### config.mk
export PLATFORM = ihp-sg13g2
export DESIGN_NAME = vram_fill_flat
export DESIGN_NICKNAME = d
export VERILOG_FILES = /design/src/rtl/vdp_pkg.sv /design/src/rtl/vram_fill_if.sv /design/src/rtl/vram_fill.sv /design/src/flat_wrapper.sv
export SDC_FILE = /design/constraint.sdc
export NUM_CORES = 1
export LEC_CHECK = 0
export BUFFER_PORTS_ARGS = -buffer_cell sg13g2_buf_4
export CAP_MARGIN = 10
export CORE_ASPECT_RATIO = 0.5
export CORE_MARGIN = 20
export CORE_UTILIZATION = 50
export CTS_BUF_LIST = sg13g2_buf_8
export CTS_CLUSTER_SIZE = 8
export DETAILED_ROUTE_END_ITERATION = 16
export GPL_ROUTABILITY_DRIVEN = 0
export GPL_TIMING_DRIVEN = 0
export PLACE_DENSITY = 0.79
export SETUP_SLACK_MARGIN = 0.1
export SYNTH_ARGS = -nofsm -noshare
export SYNTH_HDL_FRONTEND = slang
export SYNTH_SLANG_ARGS = --single-unit
### constraint.sdc
create_clock -name CLOCK_50 -period 2.3 [get_ports CLOCK_50]
set_clock_uncertainty 0.2 [all_clocks]
set_input_delay 0.345 -clock CLOCK_50 [delete_from_list [all_inputs] [get_ports CLOCK_50]]
set_output_delay 0.345 -clock CLOCK_50 [all_outputs]
set_load 0.1 [all_outputs]
### src/rtl/vdp_pkg.sv
// Shared VDP definitions: framebuffer geometry defaults, fill command types
// and the clip helper used by the rectangle-fill engine.
package vdp_pkg;

  localparam int unsigned FB_W    = 256;
  localparam int unsigned FB_H    = 256;
  localparam int unsigned COORD_W = 8;
  localparam int unsigned ADDR_W  = 16;
  localparam int unsigned DATA_W  = 24;

  typedef struct packed {
    logic [7:0] r;
    logic [7:0] g;
    logic [7:0] b;
  } rgb_t;

  typedef struct packed {
    logic [COORD_W-1:0] x;
    logic [COORD_W-1:0] y;
    logic [COORD_W:0]   w;
    logic [COORD_W:0]   h;
    rgb_t               color;
  } fill_cmd_t;

  typedef enum logic [1:0] {
    IDLE,
    SETUP,
    FILL,
    DONE
  } fill_state_t;

  // Length of a span starting at pos, clipped to [0, lim). Callers truncate the
  // result to COORD_W+1 bits; every value involved fits in that width.
  function automatic int unsigned clip_len(input int unsigned len, input int unsigned pos,
                                           input int unsigned lim);
    int unsigned room;
    if (pos >= lim) return 0;
    room = lim - pos;
    return (len < room) ? len : room;
  endfunction

endpackage

### src/rtl/vram_fill_if.sv
// Command handshake plus VRAM write port of the fill engine.
// slave: the fill engine; master: whoever issues commands and observes writes.
interface vram_fill_if
  import vdp_pkg::*;
#(
  parameter int unsigned CoordW = vdp_pkg::COORD_W,
  parameter int unsigned AddrW  = vdp_pkg::ADDR_W,
  parameter int unsigned DataW  = vdp_pkg::DATA_W
) ();

  logic              cmd_valid;
  logic              cmd_ready;
  logic [CoordW-1:0] cmd_x;
  logic [CoordW-1:0] cmd_y;
  logic [CoordW:0]   cmd_w;
  logic [CoordW:0]   cmd_h;
  logic [DataW-1:0]  cmd_color;
  logic [AddrW-1:0]  vram_wadr;
  logic [DataW-1:0]  vram_d;
  logic              vram_we;

  modport slave (
    input  cmd_valid, cmd_x, cmd_y, cmd_w, cmd_h, cmd_color,
    output cmd_ready, vram_wadr, vram_d, vram_we
  );

  modport master (
    output cmd_valid, cmd_x, cmd_y, cmd_w, cmd_h, cmd_color,
    input  cmd_ready, vram_wadr, vram_d, vram_we
  );

endinterface

### src/rtl/vram_fill.sv
// Rectangle-fill engine: takes one fill command at a time and writes one
// clipped pixel per clock into the row-major framebuffer via the VRAM write port.
module vram_fill #(
  parameter int unsigned FB_W    = vdp_pkg::FB_W,
  parameter int unsigned FB_H    = vdp_pkg::FB_H,
  parameter int unsigned COORD_W = vdp_pkg::COORD_W,
  parameter int unsigned ADDR_W  = vdp_pkg::ADDR_W,
  parameter int unsigned DATA_W  = vdp_pkg::DATA_W
) (
  input  logic        CLOCK_50,
  input  logic        reset,
  vram_fill_if.slave  bus,
  output logic        busy,
  output logic        done
);

  import vdp_pkg::*;

  localparam int unsigned        XShift  = $clog2(FB_W);
  localparam logic [ADDR_W-1:0]  RowStep = ADDR_W'(FB_W);
  localparam logic [COORD_W:0]   One     = (COORD_W+1)'(1);

  fill_state_t        state_q;
  logic [COORD_W-1:0] x_q, y_q;
  logic [COORD_W:0]   w_q, h_q;
  logic [DATA_W-1:0]  color_q;
  logic [COORD_W:0]   ew_q, eh_q;
  logic [COORD_W:0]   col_q, row_q;
  logic [ADDR_W-1:0]  row_base_q;
  logic [ADDR_W-1:0]  wadr_q;
  logic [DATA_W-1:0]  d_q;
  logic               we_q, busy_q, done_q, ready_q;

  logic [COORD_W:0]   ew_c, eh_c;
  logic [ADDR_W-1:0]  base_c;
  logic               last_col, last_row;

  // Clipped extents and first-row address from the captured command (used in SETUP).
  always_comb begin
    ew_c     = (COORD_W+1)'(clip_len(32'(w_q), 32'(x_q), FB_W));
    eh_c     = (COORD_W+1)'(clip_len(32'(h_q), 32'(y_q), FB_H));
    // Shift instead of multiply: FB_W is a power of two.
    base_c   = (ADDR_W'(y_q) << XShift) + ADDR_W'(x_q);
    last_col = (col_q == ew_q - One);
    last_row = (row_q == eh_q - One);
  end

  // Control FSM with all outputs registered; col_q/row_q track the pixel on the bus.
  always_ff @(posedge CLOCK_50) begin
    if (reset) begin
      state_q    <= IDLE;
      x_q        <= '0;
      y_q        <= '0;
      w_q        <= '0;
      h_q        <= '0;
      color_q    <= '0;
      ew_q       <= '0;
      eh_q       <= '0;
      col_q      <= '0;
      row_q      <= '0;
      row_base_q <= '0;
      wadr_q     <= '0;
      d_q        <= '0;
      we_q       <= 1'b0;
      busy_q     <= 1'b0;
      done_q     <= 1'b0;
      ready_q    <= 1'b1;
    end else begin
      done_q <= 1'b0;
      case (state_q)
        IDLE: begin
          if (bus.cmd_valid && ready_q) begin
            x_q     <= bus.cmd_x;
            y_q     <= bus.cmd_y;
            w_q     <= bus.cmd_w;
            h_q     <= bus.cmd_h;
            color_q <= bus.cmd_color;
            ready_q <= 1'b0;
            busy_q  <= 1'b1;
            state_q <= SETUP;
          end
        end
        SETUP: begin
          ew_q       <= ew_c;
          eh_q       <= eh_c;
          col_q      <= '0;
          row_q      <= '0;
          row_base_q <= base_c;
          if (ew_c == '0 || eh_c == '0) begin
            done_q  <= 1'b1;
            state_q <= DONE;
          end else begin
            we_q    <= 1'b1;
            wadr_q  <= base_c;
            d_q     <= color_q;
            state_q <= FILL;
          end
        end
        FILL: begin
          if (last_col) begin
            col_q <= '0;
            if (last_row) begin
              we_q    <= 1'b0;
              done_q  <= 1'b1;
              state_q <= DONE;
            end else begin
              row_q      <= row_q + One;
              row_base_q <= row_base_q + RowStep;
              wadr_q     <= row_base_q + RowStep;
            end
          end else begin
            col_q  <= col_q + One;
            wadr_q <= wadr_q + ADDR_W'(1);
          end
        end
        DONE: begin
          busy_q  <= 1'b0;
          ready_q <= 1'b1;
          state_q <= IDLE;
        end
        default: state_q <= IDLE;
      endcase
    end
  end

  assign bus.cmd_ready = ready_q;
  assign bus.vram_wadr = wadr_q;
  assign bus.vram_d    = d_q;
  assign bus.vram_we   = we_q;
  assign busy          = busy_q;
  assign done          = done_q;

endmodule

### src/flat_wrapper.sv
// flat-port wrapper written by rule: the top's interface ports become plain ports
module vram_fill_flat import vdp_pkg::*;
#(
  parameter int unsigned FB_W    = vdp_pkg::FB_W,
  parameter int unsigned FB_H    = vdp_pkg::FB_H,
  parameter int unsigned COORD_W = vdp_pkg::COORD_W,
  parameter int unsigned ADDR_W  = vdp_pkg::ADDR_W,
  parameter int unsigned DATA_W  = vdp_pkg::DATA_W
)
  (CLOCK_50, reset, busy, done, bus_cmd_valid, bus_cmd_x, bus_cmd_y, bus_cmd_w, bus_cmd_h, bus_cmd_color, bus_cmd_ready, bus_vram_wadr, bus_vram_d, bus_vram_we);
  vram_fill_if bus_i ();
  input  logic CLOCK_50;
  input  logic reset;
  output logic busy;
  output logic done;
  input wire logic [$bits(bus_i.cmd_valid)-1:0] bus_cmd_valid;
  input wire logic [$bits(bus_i.cmd_x)-1:0] bus_cmd_x;
  input wire logic [$bits(bus_i.cmd_y)-1:0] bus_cmd_y;
  input wire logic [$bits(bus_i.cmd_w)-1:0] bus_cmd_w;
  input wire logic [$bits(bus_i.cmd_h)-1:0] bus_cmd_h;
  input wire logic [$bits(bus_i.cmd_color)-1:0] bus_cmd_color;
  output wire logic [$bits(bus_i.cmd_ready)-1:0] bus_cmd_ready;
  output wire logic [$bits(bus_i.vram_wadr)-1:0] bus_vram_wadr;
  output wire logic [$bits(bus_i.vram_d)-1:0] bus_vram_d;
  output wire logic [$bits(bus_i.vram_we)-1:0] bus_vram_we;
  assign bus_i.cmd_valid = bus_cmd_valid;
  assign bus_i.cmd_x = bus_cmd_x;
  assign bus_i.cmd_y = bus_cmd_y;
  assign bus_i.cmd_w = bus_cmd_w;
  assign bus_i.cmd_h = bus_cmd_h;
  assign bus_i.cmd_color = bus_cmd_color;
  assign bus_cmd_ready = bus_i.cmd_ready;
  assign bus_vram_wadr = bus_i.vram_wadr;
  assign bus_vram_d = bus_i.vram_d;
  assign bus_vram_we = bus_i.vram_we;
  vram_fill #(.FB_W(FB_W), .FB_H(FB_H), .COORD_W(COORD_W), .ADDR_W(ADDR_W), .DATA_W(DATA_W)) u_core (.CLOCK_50(CLOCK_50), .reset(reset), .bus(bus_i), .busy(busy), .done(done));
endmodule
### ihp-sg13g2_excerpts/config.mk
# Some lines of ihp-sg13g2/config.mk
# The design's config.mk overrides what is set with ?=.
export DONT_USE_CELLS += \
sg13g2_lgcp_1 \
sg13g2_sighold \
sg13g2_slgcp_1 \
sg13g2_dfrbp_2
export MIN_ROUTING_LAYER    ?= Metal2
export MAX_ROUTING_LAYER    ?= Metal5
### ihp-sg13g2_excerpts/tech.lef
# Some lines of ihp-sg13g2/lef/sg13g2_tech.lef
LAYER Metal2
  TYPE ROUTING ;
  DIRECTION VERTICAL ;
  PITCH 0.48 ;
  WIDTH 0.20 ;
END Metal2
LAYER Metal3
  TYPE ROUTING ;
  DIRECTION HORIZONTAL ;
  PITCH 0.42 ;
  WIDTH 0.20 ;
END Metal3
LAYER Metal4
  TYPE ROUTING ;
  DIRECTION VERTICAL ;
  PITCH 0.48 ;
  WIDTH 0.20 ;
END Metal4
LAYER Metal5
  TYPE ROUTING ;
  DIRECTION HORIZONTAL ;
  PITCH 0.42 ;
  WIDTH 0.20 ;
END Metal5
# Some lines of ihp-sg13g2/lef/sg13g2_stdcell.lef
SITE CoreSite
  CLASS CORE ;
  SIZE 0.48 BY 3.78 ;
END CoreSite
### ihp-sg13g2_excerpts/setRC.tcl
# Some lines of ihp-sg13g2/setRC.tcl
# kohm/um and pF/um, for estimates until the routed wires are extracted.
set_layer_rc -layer Metal2 -resistance 2.53519E-03 -capacitance 1.69121E-04
set_layer_rc -layer Metal3 -resistance 1.54329E-03 -capacitance 1.82832E-04
set_layer_rc -layer Metal4 -resistance 6.31424E-04 -capacitance 1.66454E-04
set_layer_rc -layer Metal5 -resistance 6.84051E-04 -capacitance 8.57431E-05
set_wire_rc -signal -resistance 2.07259E-03 -capacitance 1.73072E-04
set_wire_rc -clock -resistance 2.48603E-03 -capacitance 1.44812E-04
### ihp-sg13g2_excerpts/cells.lib
/* Parts of the Liberty data used for synthesis and timing (excerpt, values as in the source).
   Cells: for some kinds of gate, the type with the most total area after synthesis of the first
   run. Some cells of the worst setup path after layout of the first run are included. Some of that
   path's arcs have their delay table, with only the index points near the path's slews and loads.
   Where several tables fit an arc's edges, the slowest sets its delay; tables that set no delay on
   this path are left out. Further tables are examples, with their first few index points only.
   Everything else is left out. */
/* ihp-sg13g2/lib/sg13g2_stdcell_typ_1p20V_25C.lib */
library (sg13g2_stdcell_typ_1p20V_25C) {
  delay_model : table_lookup;
  capacitive_load_unit (1,pf);
  leakage_power_unit : "1pW";
  time_unit : "1ns";
  voltage_unit : "1V";
  nom_temperature : 25;
  nom_voltage : 1.2;
  operating_conditions (sg13g2_stdcell_typ_1p20V_25C) {
    process : 1;
    temperature : 25;
    voltage : 1.2;
  }
  power_lut_template (POWER_7x7ds1) {
    variable_1 : input_transition_time;
    variable_2 : total_output_net_capacitance;
  }
  lu_table_template (TIMING_DELAY_7x7ds1) {
    variable_1 : input_net_transition;
    variable_2 : total_output_net_capacitance;
  }
  power_lut_template (passive_POWER_7x1ds1) {
    variable_1 : input_transition_time;
  }
  cell (sg13g2_a21oi_1) {
    area : 9.072;
    cell_leakage_power : 114.477;
    pin (Y) {
      direction : "output";
      function : "!((A1*A2)+B1)";
    }
    pin (A1) {
      direction : "input";
      capacitance : 0.00301392;
    }
    pin (A2) {
      direction : "input";
      capacitance : 0.00304949;
    }
    pin (B1) {
      direction : "input";
      capacitance : 0.00287829;
    }
  }
  cell (sg13g2_a221oi_1) {
    area : 14.5152;
    pin (Y) {
      direction : "output";
      function : "!((A1*A2)+(B1*B2)+C1)";
      timing () {
        related_pin : "A1";
        timing_sense : negative_unate;
        timing_type : combinational;
        when : "(A2 * B1 * !B2 * !C1)";
        cell_rise (TIMING_DELAY_7x7ds1) {
          index_1 ("0.0186, 0.0966");
          index_2 ("0.001, 0.0234, 0.039");
          values ( \
            "0.10679, 0.30735, 0.444921", \
            "0.135137, 0.3378, 0.475713" \
          );
        }
      }
    }
    pin (A1) {
      direction : "input";
      capacitance : 0.00296655;
    }
    pin (A2) {
      direction : "input";
      capacitance : 0.00300247;
    }
    pin (B1) {
      direction : "input";
      capacitance : 0.00292453;
    }
    pin (B2) {
      direction : "input";
      capacitance : 0.00302059;
    }
    pin (C1) {
      direction : "input";
      capacitance : 0.0028559;
    }
  }
  cell (sg13g2_and4_1) {
    area : 14.5152;
    pin (X) {
      direction : "output";
      function : "(A*B*C*D)";
      timing () {
        related_pin : "A";
        timing_sense : positive_unate;
        timing_type : combinational;
        cell_fall (TIMING_DELAY_7x7ds1) {
          index_1 ("0.0186, 0.0966");
          index_2 ("0.001, 0.0234, 0.039");
          values ( \
            "0.0635453, 0.120534, 0.155371", \
            "0.0992837, 0.157571, 0.192563" \
          );
        }
      }
    }
    pin (A) {
      direction : "input";
      capacitance : 0.00236977;
    }
    pin (B) {
      direction : "input";
      capacitance : 0.00249579;
    }
    pin (C) {
      direction : "input";
      capacitance : 0.00249119;
    }
    pin (D) {
      direction : "input";
      capacitance : 0.00249915;
    }
  }
  cell (sg13g2_buf_16) {
    area : 45.36;
    pin (X) {
      direction : "output";
      function : "A";
      timing () {
        related_pin : "A";
        timing_sense : positive_unate;
        timing_type : combinational;
        cell_fall (TIMING_DELAY_7x7ds1) {
          index_1 ("0.0186, 0.0966, 0.174");
          index_2 ("0.001, 0.3744");
          values ( \
            "0.0631229, 0.12956", \
            "0.100157, 0.167888", \
            "0.124746, 0.194519" \
          );
        }
      }
    }
    pin (A) {
      direction : "input";
      capacitance : 0.0170499;
    }
  }
  cell (sg13g2_dfrbpq_1) {
    area : 48.9888;
    cell_leakage_power : 510.516;
    pin (Q) {
      direction : "output";
      function : "IQ";
    }
    pin (CLK) {
      direction : "input";
      capacitance : 0.00276968;
      internal_power () {
        rise_power (passive_POWER_7x1ds1) {
          index_1 ("0.0186, 0.0966");
          values ( \
            "0.0110468, 0.0106605" \
          );
        }
      }
    }
    pin (D) {
      direction : "input";
      capacitance : 0.00141962;
    }
    pin (RESET_B) {
      direction : "input";
      capacitance : 0.00508666;
    }
    ff (IQ,IQN) {
      clear : "RESET_B'";
      clocked_on : "CLK";
      next_state : "D";
    }
  }
  cell (sg13g2_dfrbpq_2) {
    area : 50.8032;
    pin (Q) {
      direction : "output";
      function : "IQ";
      timing () {
        related_pin : "CLK";
        timing_sense : non_unate;
        timing_type : rising_edge;
        cell_fall (TIMING_DELAY_7x7ds1) {
          index_1 ("0.0186, 0.0966, 0.174");
          index_2 ("0.001, 0.0468");
          values ( \
            "0.166796, 0.229169", \
            "0.204373, 0.266674", \
            "0.229688, 0.291984" \
          );
        }
      }
    }
    pin (CLK) {
      direction : "input";
      capacitance : 0.00277906;
    }
    pin (D) {
      direction : "input";
      capacitance : 0.00142328;
    }
    pin (RESET_B) {
      direction : "input";
      capacitance : 0.00513072;
    }
    ff (IQ,IQN) {
      clear : "RESET_B'";
      clocked_on : "CLK";
      next_state : "D";
    }
  }
  cell (sg13g2_mux2_1) {
    area : 18.144;
    pin (X) {
      direction : "output";
      function : "(!S*A0)+(S*A1)";
      timing () {
        related_pin : "S";
        timing_sense : negative_unate;
        timing_type : combinational;
        when : "(A0 * !A1)";
        cell_fall (TIMING_DELAY_7x7ds1) {
          index_1 ("0.0966, 0.174");
          index_2 ("0.001, 0.0234, 0.039");
          values ( \
            "0.171992, 0.237997, 0.274246", \
            "0.193266, 0.259153, 0.295551" \
          );
        }
      }
    }
    pin (A0) {
      direction : "input";
      capacitance : 0.00278055;
    }
    pin (A1) {
      direction : "input";
      capacitance : 0.00288461;
    }
    pin (S) {
      direction : "input";
      capacitance : 0.00505031;
    }
  }
  cell (sg13g2_nand2_1) {
    area : 7.2576;
    cell_leakage_power : 81.2456;
    pin (Y) {
      direction : "output";
      function : "!(A*B)";
      internal_power () {
        related_pin : "B";
        rise_power (POWER_7x7ds1) {
          index_1 ("0.0186, 0.0966");
          index_2 ("0.001, 0.0234, 0.039");
          values ( \
            "0.00191815, 0.00206323, 0.00203896", \
            "0.00176814, 0.00192937, 0.00193448" \
          );
        }
      }
    }
    pin (A) {
      direction : "input";
      capacitance : 0.00288593;
    }
    pin (B) {
      direction : "input";
      capacitance : 0.00297812;
    }
  }
  cell (sg13g2_nor3_2) {
    area : 16.3296;
    pin (Y) {
      direction : "output";
      function : "!(A+B+C)";
      timing () {
        related_pin : "C";
        timing_sense : negative_unate;
        timing_type : combinational;
        cell_rise (TIMING_DELAY_7x7ds1) {
          index_1 ("0.0186, 0.0966, 0.174");
          index_2 ("0.001, 0.0468, 0.078");
          values ( \
            "0.0462979, 0.253526, 0.390759", \
            "0.0695274, 0.282839, 0.420789", \
            "0.0837911, 0.313448, 0.451341" \
          );
        }
      }
    }
    pin (A) {
      direction : "input";
      capacitance : 0.00575969;
    }
    pin (B) {
      direction : "input";
      capacitance : 0.0057518;
    }
    pin (C) {
      direction : "input";
      capacitance : 0.00557185;
    }
  }
  cell (sg13g2_or2_2) {
    area : 10.8864;
    pin (X) {
      direction : "output";
      function : "(A+B)";
      timing () {
        related_pin : "A";
        timing_sense : positive_unate;
        timing_type : combinational;
        cell_rise (TIMING_DELAY_7x7ds1) {
          index_1 ("0.0186, 0.0966");
          index_2 ("0.001, 0.0468");
          values ( \
            "0.0665774, 0.138187", \
            "0.108122, 0.1805" \
          );
        }
      }
    }
    pin (A) {
      direction : "input";
      capacitance : 0.00245609;
    }
    pin (B) {
      direction : "input";
      capacitance : 0.00228363;
    }
  }
}
# ---- Word-level counts from Yosys, hierarchy flattened
# Index checks and enable logic that the tools add are counted.
dict set report totals {
  wordCells 84
  out_inout_bits 44
  regBits 156
  inputBits 61
}
dict set report classes {
  magnitude_cmp 2
  n_reduce_logical 14
  bitwise_logic 1
  eq_ne 11
  add_sub_neg 9
  mux 30
}
# operator count
set ops {}
lappend ops {{9-bit by 32-bit less-than comparator with 1-bit output} 2}
lappend ops {{16-bit two-way mux} 4}
lappend ops {{16-bit case mux with 2 select lines} 2}
lappend ops {{9-bit two-way mux} 5}
lappend ops {{9-bit case mux with 2 select lines} 2}
lappend ops {{9-bit by 8-bit subtractor with 10-bit output, first input constant} 2}
lappend ops {{9-bit by 1-bit adder with 9-bit output, second input constant} 2}
lappend ops {{9-bit equality test} 2}
lappend ops {{9-bit zero test} 2}
lappend ops {{9-bit by 1-bit subtractor with 9-bit output, second input constant} 2}
lappend ops {{16-bit by 1-bit adder with 16-bit output, second input constant} 1}
lappend ops {{16-bit by 8-bit adder with 16-bit output} 1}
lappend ops {{16-bit by 9-bit adder with 16-bit output, second input constant} 1}
lappend ops {{1-bit two-way mux} 9}
lappend ops {{3-bit AND reduction} 3}
lappend ops {{1-bit case mux with 2 select lines} 4}
lappend ops {{2-bit case mux with 4 select lines} 1}
lappend ops {{2-bit two-way mux} 3}
lappend ops {{2-bit by 1-bit inequality test with 1-bit output, second input constant} 3}
lappend ops {{2-bit AND reduction} 3}
lappend ops {{2-bit equality test, second input constant} 2}
lappend ops {{2-bit inequality test, second input constant} 2}
lappend ops {{4-bit AND reduction} 1}
lappend ops {{2-bit nonzero test} 2}
lappend ops {{other kinds (6)} 6}

# ---- Depth between registers and ports, before layout
# Gate-level depths: netlist of the first run.
dict set report depth {
  word_depth 7
  depth_mapped 15
  ltp_nobuf 10
}

# ---- Least setup slack after synthesis of the first run
# No wires, ideal clock.
dict set report synth_timing {
  path_type {register to register}
  from {register u_core.y_q[0]}
  to {register u_core.wadr_q[13], in the netlist u_core.bus.vram_wadr[13]}
  required_ns 1.978
  stages_incl_launch_ff 15
  slack_ns 0.002
  n_path_buf 4
  synth_period_minus_slack_ns 2.298
  arrival_ns 1.976
  setup_ns 0.122
  cell_sequence {dfrbpq_1 > buf_8 > or4_1 > buf_2 > o21ai_1 > a21oi_1 > or4_1 > a221oi_1 > mux2_1 > a221oi_1 > buf_4 > or2_2 > buf_8 > mux2_1 > nor2b_1}
}
dict set report synth_via {
  elab_chain_cells 7
  elab_cells_between_ends 10
  classes_between {add/sub: 2; order compare: 1; eq/ne: 1; mux: 3; reduce/logical: 3}
}
# element line_no
set synth_lines {}
lappend synth_lines {{start, declared} vram_fill.sv:24} ;# logic [COORD_W-1:0] x_q, y_q;
lappend synth_lines {{start signal, assigned} vram_fill.sv:74} ;# y_q <= bus.cmd_y;
lappend synth_lines {{9-bit by 8-bit subtractor with 10-bit output} vdp_pkg.sv:38} ;# room = lim - pos;
lappend synth_lines {{9-bit by 32-bit less-than comparator with 1-bit output} vdp_pkg.sv:39} ;# return (len < room) ? len : room;
lappend synth_lines {{9-bit two-way mux} vdp_pkg.sv:39}
lappend synth_lines {{9-bit zero test} vram_fill.sv:89} ;# if (ew_c == '0 || eh_c == '0) begin
lappend synth_lines {{1-bit logical OR} vram_fill.sv:89}
lappend synth_lines {{2-bit inequality test (no source line)} n/a}
lappend synth_lines {{3-bit AND reduction (no source line)} n/a}
lappend synth_lines {{end signal, assigned} vram_fill.sv:94} ;# wadr_q <= base_c;
lappend synth_lines {{end signal, assigned} vram_fill.sv:109} ;# wadr_q <= row_base_q + RowStep;
lappend synth_lines {{end signal, assigned} vram_fill.sv:113} ;# wadr_q <= wadr_q + ADDR_W'(1);
lappend synth_lines {{end, declared} vram_fill.sv:30} ;# logic [ADDR_W-1:0] wadr_q;
# Several ways; a longest one is shown, not always the timed one. The select of a mux whose other input is x is not followed.
# A chain may end at the register's enable or synchronous reset.

# ---- Worst setup path in the final report of the first run
dict set report layout_timing {
  from {register u_core.y_q[0]}
  to {register u_core.wadr_q[15], in the netlist u_core.bus.vram_wadr[15]}
}
# The elaborated chain is that of the path after synthesis.

# ---- The excerpt's cells in the synthesized netlist of the first run
# lib_cell count total_area_um2
set synth_cells_by_type {}
lappend synth_cells_by_type {dfrbpq_1 156 7642.3}
lappend synth_cells_by_type {nand2_1 254 1843.4}
lappend synth_cells_by_type {a21oi_1 143 1297.3}
lappend synth_cells_by_type {mux2_1 29 526.2}
lappend synth_cells_by_type {a221oi_1 12 174.2}
lappend synth_cells_by_type {nor3_2 3 49.0}
lappend synth_cells_by_type {and4_1 1 14.5}
lappend synth_cells_by_type {or2_2 1 10.9}
lappend synth_cells_by_type {{types not in the excerpt (26)} 529 4903.5}
lappend synth_cells_by_type {total 1128 16461.2}

# ---- Worst setup path after layout of the first run, arc by arc
# Loads are pin plus wire capacitance. Wire resistance can move a delay away from a plain table lookup.
dict set report layout_launch {
  path_type {register to register}
  launch_clk_at_ns 0.3038
}
# lib_cell arc edges wire_delay_in_ns input_transition_ns fanout output_load_pF cell_delay_ns t_out_ns
set layout_path_arcs {}
lappend layout_path_arcs {dfrbpq_2 {CLK -> Q} {rise -> fall} 0.0000 0.0287 2 0.0160 0.1920 0.4957}
lappend layout_path_arcs {buf_8 {A -> X} {fall -> fall} 0.0002 0.0374 2 0.0231 0.0797 0.5756}
lappend layout_path_arcs {buf_16 {A -> X} {fall -> fall} 0.0003 0.0244 4 0.0198 0.0692 0.6451}
lappend layout_path_arcs {nor3_2 {C -> Y} {fall -> rise} 0.0003 0.0199 5 0.0261 0.1601 0.8055}
lappend layout_path_arcs {buf_1 {A -> X} {rise -> rise} 0.0007 0.1916 1 0.0140 0.1459 0.9521}
lappend layout_path_arcs {a21oi_2 {A1 -> Y} {rise -> fall} 0.0003 0.0683 2 0.0149 0.0859 1.0383}
lappend layout_path_arcs {or4_1 {B -> X} {fall -> fall} 0.0004 0.0755 3 0.0160 0.2586 1.2973}
lappend layout_path_arcs {and4_1 {A -> X} {fall -> fall} 0.0003 0.0848 2 0.0095 0.1158 1.4134}
lappend layout_path_arcs {a221oi_1 {B2 -> Y} {fall -> rise} 0.0001 0.0422 1 0.0083 0.1812 1.5946}
lappend layout_path_arcs {mux2_1 {S -> X} {rise -> fall} 0.0001 0.1673 2 0.0090 0.2150 1.8098}
lappend layout_path_arcs {a221oi_1 {A1 -> Y} {fall -> rise} 0.0001 0.0513 1 0.0059 0.1625 1.9723}
lappend layout_path_arcs {buf_4 {A -> X} {rise -> rise} 0.0001 0.1403 2 0.0330 0.1560 2.1284}
lappend layout_path_arcs {or2_2 {A -> X} {rise -> rise} 0.0006 0.0521 1 0.0105 0.0992 2.2283}
lappend layout_path_arcs {buf_8 {A -> X} {rise -> rise} 0.0001 0.0387 2 0.0319 0.0774 2.3059}
lappend layout_path_arcs {buf_1 {A -> X} {rise -> rise} 0.0009 0.0293 2 0.0146 0.0941 2.4008}
lappend layout_path_arcs {o21ai_1 {B1 -> Y} {rise -> fall} 0.0003 0.0675 1 0.0090 0.0814 2.4825}
lappend layout_path_arcs {a221oi_1 {A1 -> Y} {fall -> rise} 0.0002 0.0769 1 0.0038 0.1530 2.6357}
dict set report layout_path_end {
  arrival_ns 2.6357
  required_ns 2.2604
  slack_ns -0.3753
}

==> results of run 1 <==
==> through the flow <==
step	hold slack, ns	cells	power, mW	area (um^2)	worst slack [ns]
floorplan	0.07319	1283	5.956	17600	0.07524
global placement	0.07871	1386	6.529	19090	-0.2423
detailed placement	0.08379	1451	6.734	19570	-0.8678
CTS	0.0002497	1569	9.546	22110	-0.2620
global route	0.006467	1609	10.47	23530	-0.4929
finish	0.02760	1609	10.13	23530	-0.3753
==> registers in the layout (all words and copies together), names as in the netlist, 2 cells and up <==
| signal | count |
|---|---|
| u_core.eh_q | 9 |
| u_core.row_base_q | 16 |
| u_core.w_q | 9 |
| u_core.bus.vram_d | 24 |
| u_core.state_q | 2 |
| u_core.x_q | 8 |
| u_core.h_q | 9 |
| u_core.bus.vram_wadr | 16 |
| u_core.row_q | 9 |
| u_core.col_q | 9 |
| u_core.ew_q | 9 |
| u_core.y_q | 8 |
| u_core.color_q | 24 |
==> cells in the final DEF (no fill, tap or decap), types with 20 or more instances in the layout <==
master / n
a21oi_1: 113
a21oi_2: 30
a22oi_1: 22
and2_1: 22
buf_1: 155
buf_4: 111
buf_8: 80
dfrbpq_1: 151
dlygate4sd3_1: 42
inv_1: 33
mux2_1: 29
nand2_1: 214
nand2_2: 40
nand2b_1: 20
nand3_1: 24
nor2_1: 79
nor3_1: 22
o21ai_1: 70
tiehi: 156
xnor2_1: 26
==> kinds of logic after synthesis <==
| logic type | Yosys count | synth area share |
|---|---|---|
| AO/OA/AOI/OAI | 255 | 0.1486 |
| XOR/XNOR | 41 | 0.03615 |
| buffers and inverters | 133 | 0.06117 |
| flip-flops | 156 | 0.4643 |
| multiplexers | 29 | 0.03196 |
| other | 1 | 0.0004409 |
| AND/OR/NAND/NOR | 513 | 0.2574 |
==> area by class of cell <==
| type | count | area share |
|---|---|---|
| buffer | 105 | 0.05167 |
| timing repair buffer | 272 | 0.1688 |
| clock buffer | 49 | 0.04913 |
| tie | 156 | 0.04813 |
| inverter | 28 | 0.006479 |
| multi-input combinational | 838 | 0.3494 |
| sequential | 156 | 0.3252 |
| clock inverter | 5 | 0.001157 |
==> cell usage after synthesis (15+ instances only) <==
cell and instances:
inv_1 28, o21ai_1 70, nor2b_1 19, mux2_1 29, nor3_1 25, and2_1 22
nor2_1 87, dfrbpq_1 156, nand3_1 24, xor2_1 15, buf_1 90, a22oi_1 22
a21oi_1 143, nand2_1 254, nand2b_1 20, xnor2_1 26
==> critical path, cell delays in order, from the launching register on <==
cell and delay, ns:
dfrbpq_2 0.19, buf_8 0.08, buf_16 0.07, nor3_2 0.16, buf_1 0.15, a21oi_2 0.09, or4_1 0.26, and4_1 0.12
a221oi_1 0.18, mux2_1 0.21, a221oi_1 0.16, buf_4 0.16, or2_2 0.10, buf_8 0.08, buf_1 0.09, o21ai_1 0.08
a221oi_1 0.15
==> layer usage <==
layer	up-vias	wire length, um	global-route usage
Metal1	4725	-	-
Metal2	4485	23280	0.2840
Metal5	-	58	0
Metal4	7	3815	0.003310
Metal3	580	18460	0.1644
==> where the power goes <==
part	internal (mW)	switching, mW	total (mW)
clock network	1.56	0.888	2.45
logic	1.56	1.88	3.44
registers	4.09	0.154	4.24
total	7.21	2.92	10.1
==> final timing paths <==
| kind | start | slack (ns) | end | cells after the start |
|---|---|---|---|---|
| setup / recovery | u_core.y_q[0]$_SDFFE_PP0P_ | -0.38 | u_core.bus.vram_wadr[15]$_SDFFE_PP0P_ | 16 |
| setup reg to reg | u_core.y_q[0]$_SDFFE_PP0P_ | -0.38 | u_core.bus.vram_wadr[15]$_SDFFE_PP0P_ | 16 |
| hold / removal | bus_cmd_w[8] | 0.03 | u_core.w_q[8]$_SDFFE_PP0P_ | 3 |
| hold reg to reg | u_core.bus.vram_d[5]$_SDFFE_PP0P_ | 0.09 | u_core.bus.vram_d[5]$_SDFFE_PP0P_ | 2 |
==> what timing repair did <==
action                                  in CTS  in global routing
hold buffers                                36                  6
pin swaps                                   29                 62
endpoints found under the setup margin      75                 81
setup buffers                               28                 34
endpoints found under the hold margin       36                  6
gates resized for setup                     91                140
==> impl_metrics.tcl, run 1 <==
set metrics [dict create \
    drv_fanout 1 \
    drc 0 \
    drt-wirelength-per-cell_um 28.35 \
    htreeDepth 5 \
    num_tap_cells 0 \
    p_leak_nw 740.7 \
    worst_ep_arrival_time_ns 2.64 \
    fin_ws_ns -0.3753 \
    drv_cap 0 \
    grt_first_pass_wirelength_um 63880 \
    synth_cell_types 34 \
    fin_nets 1667 \
    finalCritPeriodShare 1.163 \
    critical_path.max_fanout 5 \
    hpwl_um 31820 \
    hp-class "in2reg" \
    slew_headroom 0.8386 \
    layout-drive-gt1-share 0.2026 \
    end_kind "flip-flop" \
    cts_root_buf "buf_8" \
    finalSetupTns_ns -12.32 \
    yosys.area.top_type "dfrbpq_1" \
    grt_antenna_before_repair 0 \
    violations "fanout limit, setup timing" \
    start_kind "flip-flop" \
    groute.usage.overall 0.1093 \
    syn_area_per_cell_um2 14.59 \
    syn-cell-area_mm2 0.01646 \
    synth_cells 1128 \
    syn_to_final_growth_pct 42.91 \
    synth_top_area_share 0.4643 \
    die_x_um 296.6 \
    drt-pass1-iter-count 5 \
    via_per_inst 6.089 \
    cts_tree "built" \
    synth-main-ff-cell "dfrbpq_1" \
    crit_type "reg2reg" \
    ys_seq_elements 156 \
    setup_viol 47 \
    num_rows 33 \
    finalHoldViolCount 0 \
    tightest_slew_ns 0.4047 \
    start_util 0.5149 \
    clk_pin_slew_ns 0.03 \
    layout_min_cycle_time_ns 2.675 \
    grt.overflow.total 0 \
    drt_iter0_markers 746 \
    die_h_um 168.3 \
    finish.utilization 0.7358 \
    yosys_warnings 1 \
    slew_violations 0 \
    fillers 1311 \
    cts_buffers 49 \
    core_mm2 0.03197 \
    multiInputGateArea_mm2 0.008219 \
    grt_max_degree 17 \
    yosysSeqAreaShare 0.4643 \
    clockBufferDepth 3 \
    fmax_ghz 0.3738 \
    clk_latency_ns 0.31 \
    die_area_mm2 0.04992 \
    port_buffers 103 \
    seq_area_mm2 0.007651 \
    ir_drop_uv 5793 \
    outcome "complete, but fails checks" \
    diodes 0 \
    cp.required_ns 2.26 \
    final_antenna_net_count 0 \
    vias 9797 \
    grt_pass1_vias 9020 \
    cts_num_sinks 156 \
    synth.area.top_cells "dfrbpq_1, nand2_1, a21oi_1" \
    routed_wl_um 45610 \
    ios 105 \
    powerDensity_mw_per_mm2 430.7 \
    rsz0062_at_grt "true" \
]
Power figures use the tool's default switching activity.
==> run 2: changes to the inputs <==
--- a/config.mk
+++ b/config.mk
@@ -15,7 +15,7 @@
 export DETAILED_ROUTE_END_ITERATION = 16
 export GPL_ROUTABILITY_DRIVEN = 0
 export GPL_TIMING_DRIVEN = 0
-export PLACE_DENSITY = 0.79
+export PLACE_DENSITY = 0.82
 export SETUP_SLACK_MARGIN = 0.1
 export SYNTH_ARGS = -nofsm -noshare
 export SYNTH_HDL_FRONTEND = slang
==> run 2 against run 1 <==
  * The run still ends with fanout limit, setup timing unresolved
  * Critical path depth increased by 3
  * Hold slack got worse by 0.0083 ns
  * Die area unchanged
==> impl_metrics.tcl, run 2 (same netlist as run 1, synthesis figures left out) <==
set metrics [dict create \
    outcome "complete, but fails checks" \
    violations "fanout limit, setup timing" \
    seq_area_mm2 0.007659 \
    cts_tree "built" \
    finalCritPeriodShare 1.174 \
    core_mm2 0.03197 \
    multiInputGateArea_mm2 0.008098 \
    grt_first_pass_wirelength_um 67080 \
    groute.usage.overall 0.1142 \
    timing.rr.end "u_core.bus.vram_wadr[15]$_SDFFE_PP0P_" \
    cts_buffers 49 \
    fillers 1342 \
    ir_drop_uv 9794 \
    slew_violations 0 \
    layout_min_cycle_time_ns 2.699 \
    powerDensity_mw_per_mm2 436.8 \
    route.metal3.wl_um 18420 \
    drv_cap 0 \
    routed.top_layer "Metal5" \
    start_kind "flip-flop" \
    die_h_um 168.3 \
    hp-class "in2reg" \
    end_kind "flip-flop" \
    num_rows 33 \
    finalHoldViolCount 0 \
    setup_viol 52 \
    hp-start "bus_cmd_h[7]" \
    layout-drive-gt1-share 0.1905 \
    fin_nets 1664 \
    slew_headroom 0.8254 \
    rrSetupSlack_ns -0.40 \
    cts_num_sinks 156 \
    start_util 0.5149 \
    drt-wirelength-per-cell_um 29.69 \
    instances_no_fill 1606 \
    drt-pass1-iter-count 5 \
    tightest_slew_ns 0.4378 \
    rsz0062_at_grt "true" \
    slowest_delay_ns 0.21 \
    clk_latency_ns 0.30 \
    port_buffers 103 \
    cpMostUsedCell "buf_16" \
    syn_to_final_growth_pct 40.01 \
    crit_buf_inv 10 \
    cp.depth 19 \
    htreeDepth 5 \
    diodes 0 \
    path_cells "buf_8 -> buf_16 -> buf_4 -> nor3_2 -> buf_8 -> buf_1 -> nand3_1 -> o21ai_1 -> nand4_1 -> a221oi_1 -> or4_1 -> a221oi_1 -> buf_4 -> or2_2 -> buf_8 -> buf_16 -> buf_16 -> buf_16 -> a221oi_1" \
    worst_ep_arrival_time_ns 2.63 \
    drt-metal2-wl_um 24040 \
    dp_cells 1451 \
    cts_root_buf "buf_8" \
    crit_path_start "u_core.y_q[2]$_SDFFE_PP0P_" \
    dp_slack_ns -0.8125 \
    dr_wl_metal4_um 5080 \
    hpwl_um 32130 \
    finish.utilization 0.7209 \
    drv_fanout 1 \
    final_antenna_net_count 0 \
    die_x_um 296.6 \
    clockBufferDepth 3 \
    drc 0 \
    endpoint "u_core.bus.vram_wadr[15]$_SDFFE_PP0P_" \
    fin_ws_ns -0.3994 \
    clk_pin_slew_ns 0.03 \
    grt_pass1_vias 9253 \
    vias 10250 \
    worstReg2RegStart "u_core.y_q[2]$_SDFFE_PP0P_" \
    ios 105 \
    r2r_cells 19 \
    crit_type "reg2reg" \
    layout_commonest_cell "nand2_1" \
    worst_path_max_delay_cell "nand4_1" \
    fmax_ghz 0.3705 \
    cp.required_ns 2.23 \
    whs_ns 0.01931 \
    die_area_mm2 0.04992 \
    via_per_inst 6.380 \
    num_tap_cells 0 \
    critical_path.max_fanout 8 \
    grt_antenna_before_repair 0 \
    grt_max_degree 17 \
    crit_family "buffers and inverters" \
    grt.overflow.total 0 \
    finalSetupTns_ns -9.187 \
    p_leak_nw 757.1 \
    layout_common_cells "nand2_1, buf_1, tiehi, dfrbpq_1, a21oi_1" \
    routed_wl_um 47680 \
    drt_iter0_markers 923 \
]
==> run 2: cell types whose count changed in the layout (fill, tap and decap cells not counted), sizes merged <==
cell / delta
buf: +14
dlygate4sd3: -17
==> run 2: repair_timing <==
action	4_1_cts	5_1_grt
pin swaps	32	60
endpoints found under the setup margin	75	81
setup buffers	42	34
gates resized for setup	94	108
cloned	0	0
hold buffers	22	3
hold endpoints to repair	22	3
==> run 2: where the power goes <==
group	internal, mW	switching, mW
clock network	1.57	0.898
logic	1.46	1.90
registers	4.09	0.155
==> run 2: layout make-up <==
| type | instances | area share |
|---|---|---|
| buffer | 105 | 0.05054 |
| clock buffer | 49 | 0.05015 |
| clock inverter | 5 | 0.001181 |
| inverter | 28 | 0.006691 |
| multi-input combinational | 838 | 0.3513 |
| sequential | 156 | 0.3323 |
| tie | 156 | 0.04912 |
| timing repair buffer | 269 | 0.1587 |
==> run 2: through the flow <==
stage               total power [mW]  area (um^2)
floorplan                      5.956        17600
global placement               6.520        19090
detailed placement             6.733        19570
CTS                            9.512        22010
global route                   10.38        23050
finish                         10.07        23050
==> run 2: routing by layer <==
| layer | up-vias | global-route usage |
|---|---|---|
| Metal2 | 4751 | 0.3007 |
| Metal5 | - | 0.0006124 |
| Metal1 | 4707 | - |
| Metal4 | 14 | 0.008883 |
| Metal3 | 775 | 0.1638 |
==> run 2: worst min path at each step <==
stage | cells past startpoint | to | slack (ns)
after floorplan | 2 | u_core.row_base_q[11]$_SDFFE_PP0P_ | 0.07
after global placement | 2 | u_core.bus.vram_d[5]$_SDFFE_PP0P_ | 0.08
after detailed placement | 2 | u_core.bus.vram_d[4]$_SDFFE_PP0P_ | 0.08
after CTS | 3 | u_core.color_q[8]$_SDFFE_PP0P_ | 0.0005
after global routing | 3 | u_core.y_q[3]$_SDFFE_PP0P_ | 0.0007
final | 3 | u_core.h_q[7]$_SDFFE_PP0P_ | 0.02
==> run 2: tightest hold or removal path: stages <==
cell,delay (ns)
buf_4,0.06
nand2_1,0.03
a21oi_1,0.05
==> run 3: changes to the inputs <==
--- a/config.mk
+++ b/config.mk
@@ -17,6 +17,7 @@
 export GPL_TIMING_DRIVEN = 0
 export PLACE_DENSITY = 0.82
 export SETUP_SLACK_MARGIN = 0.1
+export SKIP_LAST_GASP = 1
 export SYNTH_ARGS = -nofsm -noshare
 export SYNTH_HDL_FRONTEND = slang
 export SYNTH_SLANG_ARGS = --single-unit
==> run 3 against run 2 <==
  * The flow still finishes with violations (fanout limit, setup timing)
  * Core utilization fell by 0.28 points
  * Hold slack got worse by 0.0012 ns
  * Sequential share of layout area rose by 0.11 points
  * Fmax rose by 2.2%
  * Flip-flop and latch count did not move
  * Highest routed layer unchanged
==> impl_metrics.tcl, run 3 (same netlist as run 1, synthesis figures left out) <==
set metrics [dict create \
    start_util 0.5149 \
    crit_family "simple AND/OR/NAND/NOR gates" \
    layout_commonest_cell "nand2_1" \
    drt-pass1-iter-count 5 \
    die_x_um 296.6 \
    dp_slack_ns -0.8125 \
    outcome "complete, but fails checks" \
    finish.utilization 0.7180 \
    dr_wl_metal4_um 4597 \
    die_h_um 168.3 \
    diodes 0 \
    cts_root_buf "buf_8" \
    routed_wl_um 46680 \
    core_mm2 0.03197 \
    crit_path_start "u_core.y_q[2]$_SDFFE_PP0P_" \
    layout-drive-gt1-share 0.1831 \
    hp-start "bus_cmd_h[7]" \
    drv_cap 0 \
    cts_num_sinks 156 \
    grt_max_degree 17 \
    rsz0062_at_grt "true" \
    p_sw_mw 2.927 \
    slew_violations 0 \
    path_cells "buf_8 -> buf_16 -> or3_1 -> buf_2 -> nor4_2 -> or4_1 -> and4_1 -> a221oi_1 -> or4_1 -> a221oi_1 -> buf_4 -> or2_2 -> buf_8 -> buf_16 -> buf_2 -> mux2_1 -> nor2b_1" \
    p_total_mw 10.02 \
    crit_type "reg2reg" \
    power_frac_clock 0.246 \
    powerDensity_mw_per_mm2 436.7 \
    syn_to_final_growth_pct 39.46 \
    p_leak_nw 758.9 \
    num_rows 33 \
    hp-class "in2reg" \
    slew_headroom 0.8359 \
    ir_drop_uv 9744 \
    via_per_inst 6.344 \
    dp_cells 1451 \
    cts_buffers 49 \
    die_area_mm2 0.04992 \
    r2r_cells 17 \
    setup_viol 54 \
    layout_common_cells "nand2_1, buf_1, tiehi, dfrbpq_1, a21oi_1" \
    hpwl_um 32130 \
    instances_no_fill 1606 \
    fmax_ghz 0.3787 \
    num_tap_cells 0 \
    ios 105 \
    fin_nets 1664 \
    swShare 0.2920 \
    multiInputGateArea_mm2 0.008069 \
    routed.top_layer "Metal5" \
    grt_first_pass_wirelength_um 67100 \
    end_kind "flip-flop" \
    grt_antenna_before_repair 0 \
    route.metal3.wl_um 18160 \
    grt_pass1_vias 9260 \
    groute.usage.overall 0.1142 \
    port_buffers 103 \
    seq_area_mm2 0.007653 \
    worst_path_max_delay_cell "nor4_2" \
    timing.rr.end "u_core.bus.vram_wadr[13]$_SDFFE_PP0P_" \
    critical_path.max_fanout 7 \
    finalCritPeriodShare 1.148 \
    layout_min_cycle_time_ns 2.641 \
    fin_ws_ns -0.3407 \
    start_kind "flip-flop" \
    clockBufferDepth 3 \
    p_seq_frac 0.423 \
    clk_latency_ns 0.30 \
    tightest_slew_ns 0.4116 \
    htreeDepth 5 \
    clk_pin_slew_ns 0.03 \
    violations "fanout limit, setup timing" \
    holdPathStages 3 \
    fillers 1357 \
    p_comb_frac 0.331 \
    drt-wirelength-per-cell_um 29.06 \
    worstReg2RegStart "u_core.y_q[2]$_SDFFE_PP0P_" \
    drt-metal2-wl_um 23770 \
    holdPathEnd "u_core.h_q[7]$_SDFFE_PP0P_" \
    vias 10190 \
    drc 0 \
    crit_buf_inv 7 \
    p_int_mw 7.097 \
    grt.overflow.total 0 \
    finalHoldViolCount 0 \
    cp.required_ns 2.28 \
    drt_iter0_markers 942 \
    cts_tree "built" \
    final_antenna_net_count 0 \
    worst_ep_arrival_time_ns 2.62 \
    drv_fanout 1 \
    slowest_delay_ns 0.22 \
    whs_ns 0.01806 \
    rrSetupSlack_ns -0.34 \
]
-- run 3: worst max-delay path by stage --
| stage | to | cells after the start |
|---|---|---|
| after global placement | u_core.done$_SDFF_PP0_ | 9 |
| final | u_core.bus.vram_wadr[13]$_SDFFE_PP0P_ | 17 |
| after detailed placement | u_core.bus.vram_wadr[4]$_SDFFE_PP0P_ | 17 |
| after CTS | u_core.bus.vram_wadr[14]$_SDFFE_PP0P_ | 18 |
| after global routing | u_core.bus.vram_wadr[13]$_SDFFE_PP0P_ | 17 |
| after floorplan | u_core.bus.vram_wadr[13]$_SDFFE_PP0P_ | 14 |
-- run 3: final cells by class --
cell class                 count  share of cell area
buffer                       105             0.04979
clock buffer                  49             0.05034
clock inverter                 5            0.001185
inverter                      28            0.006718
multi-input combinational    838              0.3515
sequential                   156              0.3334
tie                          156             0.04932
timing repair buffer         269              0.1578
-- run 3: stage by stage --
stage	TNS [ns]	instance area, um^2
floorplan	0	17600
global placement	-2.095	19090
detailed placement	-19.86	19570
CTS	-6.125	22000
global route	-15.62	22960
finish	-9.536	22960
-- run 3: metal layers --
metal,vias up,track usage
Metal5,-,0.0006124
Metal3,758,0.1640
Metal4,25,0.008883
Metal2,4701,0.3006
Metal1,4705,-
-- run 3: worst reg2reg max path: stages (launching register included) --
cell and delay, ns:
dfrbpq_1 0.18, buf_8 0.08, buf_16 0.07, or3_1 0.13
buf_2 0.13, nor4_2 0.22, or4_1 0.17, and4_1 0.16
a221oi_1 0.10, or4_1 0.22, a221oi_1 0.17, buf_4 0.14
or2_2 0.09, buf_8 0.08, buf_16 0.07, buf_2 0.08
mux2_1 0.15, nor2b_1 0.07
-- run 3: repair_timing --
item | in CTS | in global routing
gates resized for setup | 91 | 96
endpoints found under the hold margin | 22 | 3
endpoints found under the setup margin | 75 | 81
pin swaps | 30 | 56
hold buffers | 22 | 3
setup buffers | 42 | 34
-- run 3: power groups by stage --
stage | Sequential (mW) | Combinational [mW] | Clock (mW)
detailed placement | 4.26 | 2.48 | 0
CTS | 4.23 | 2.84 | 2.44
global placement | 4.24 | 2.28 | 0
finish | 4.24 | 3.32 | 2.47
global route | 4.25 | 3.52 | 2.56
floorplan | 4.45 | 1.50 | 0
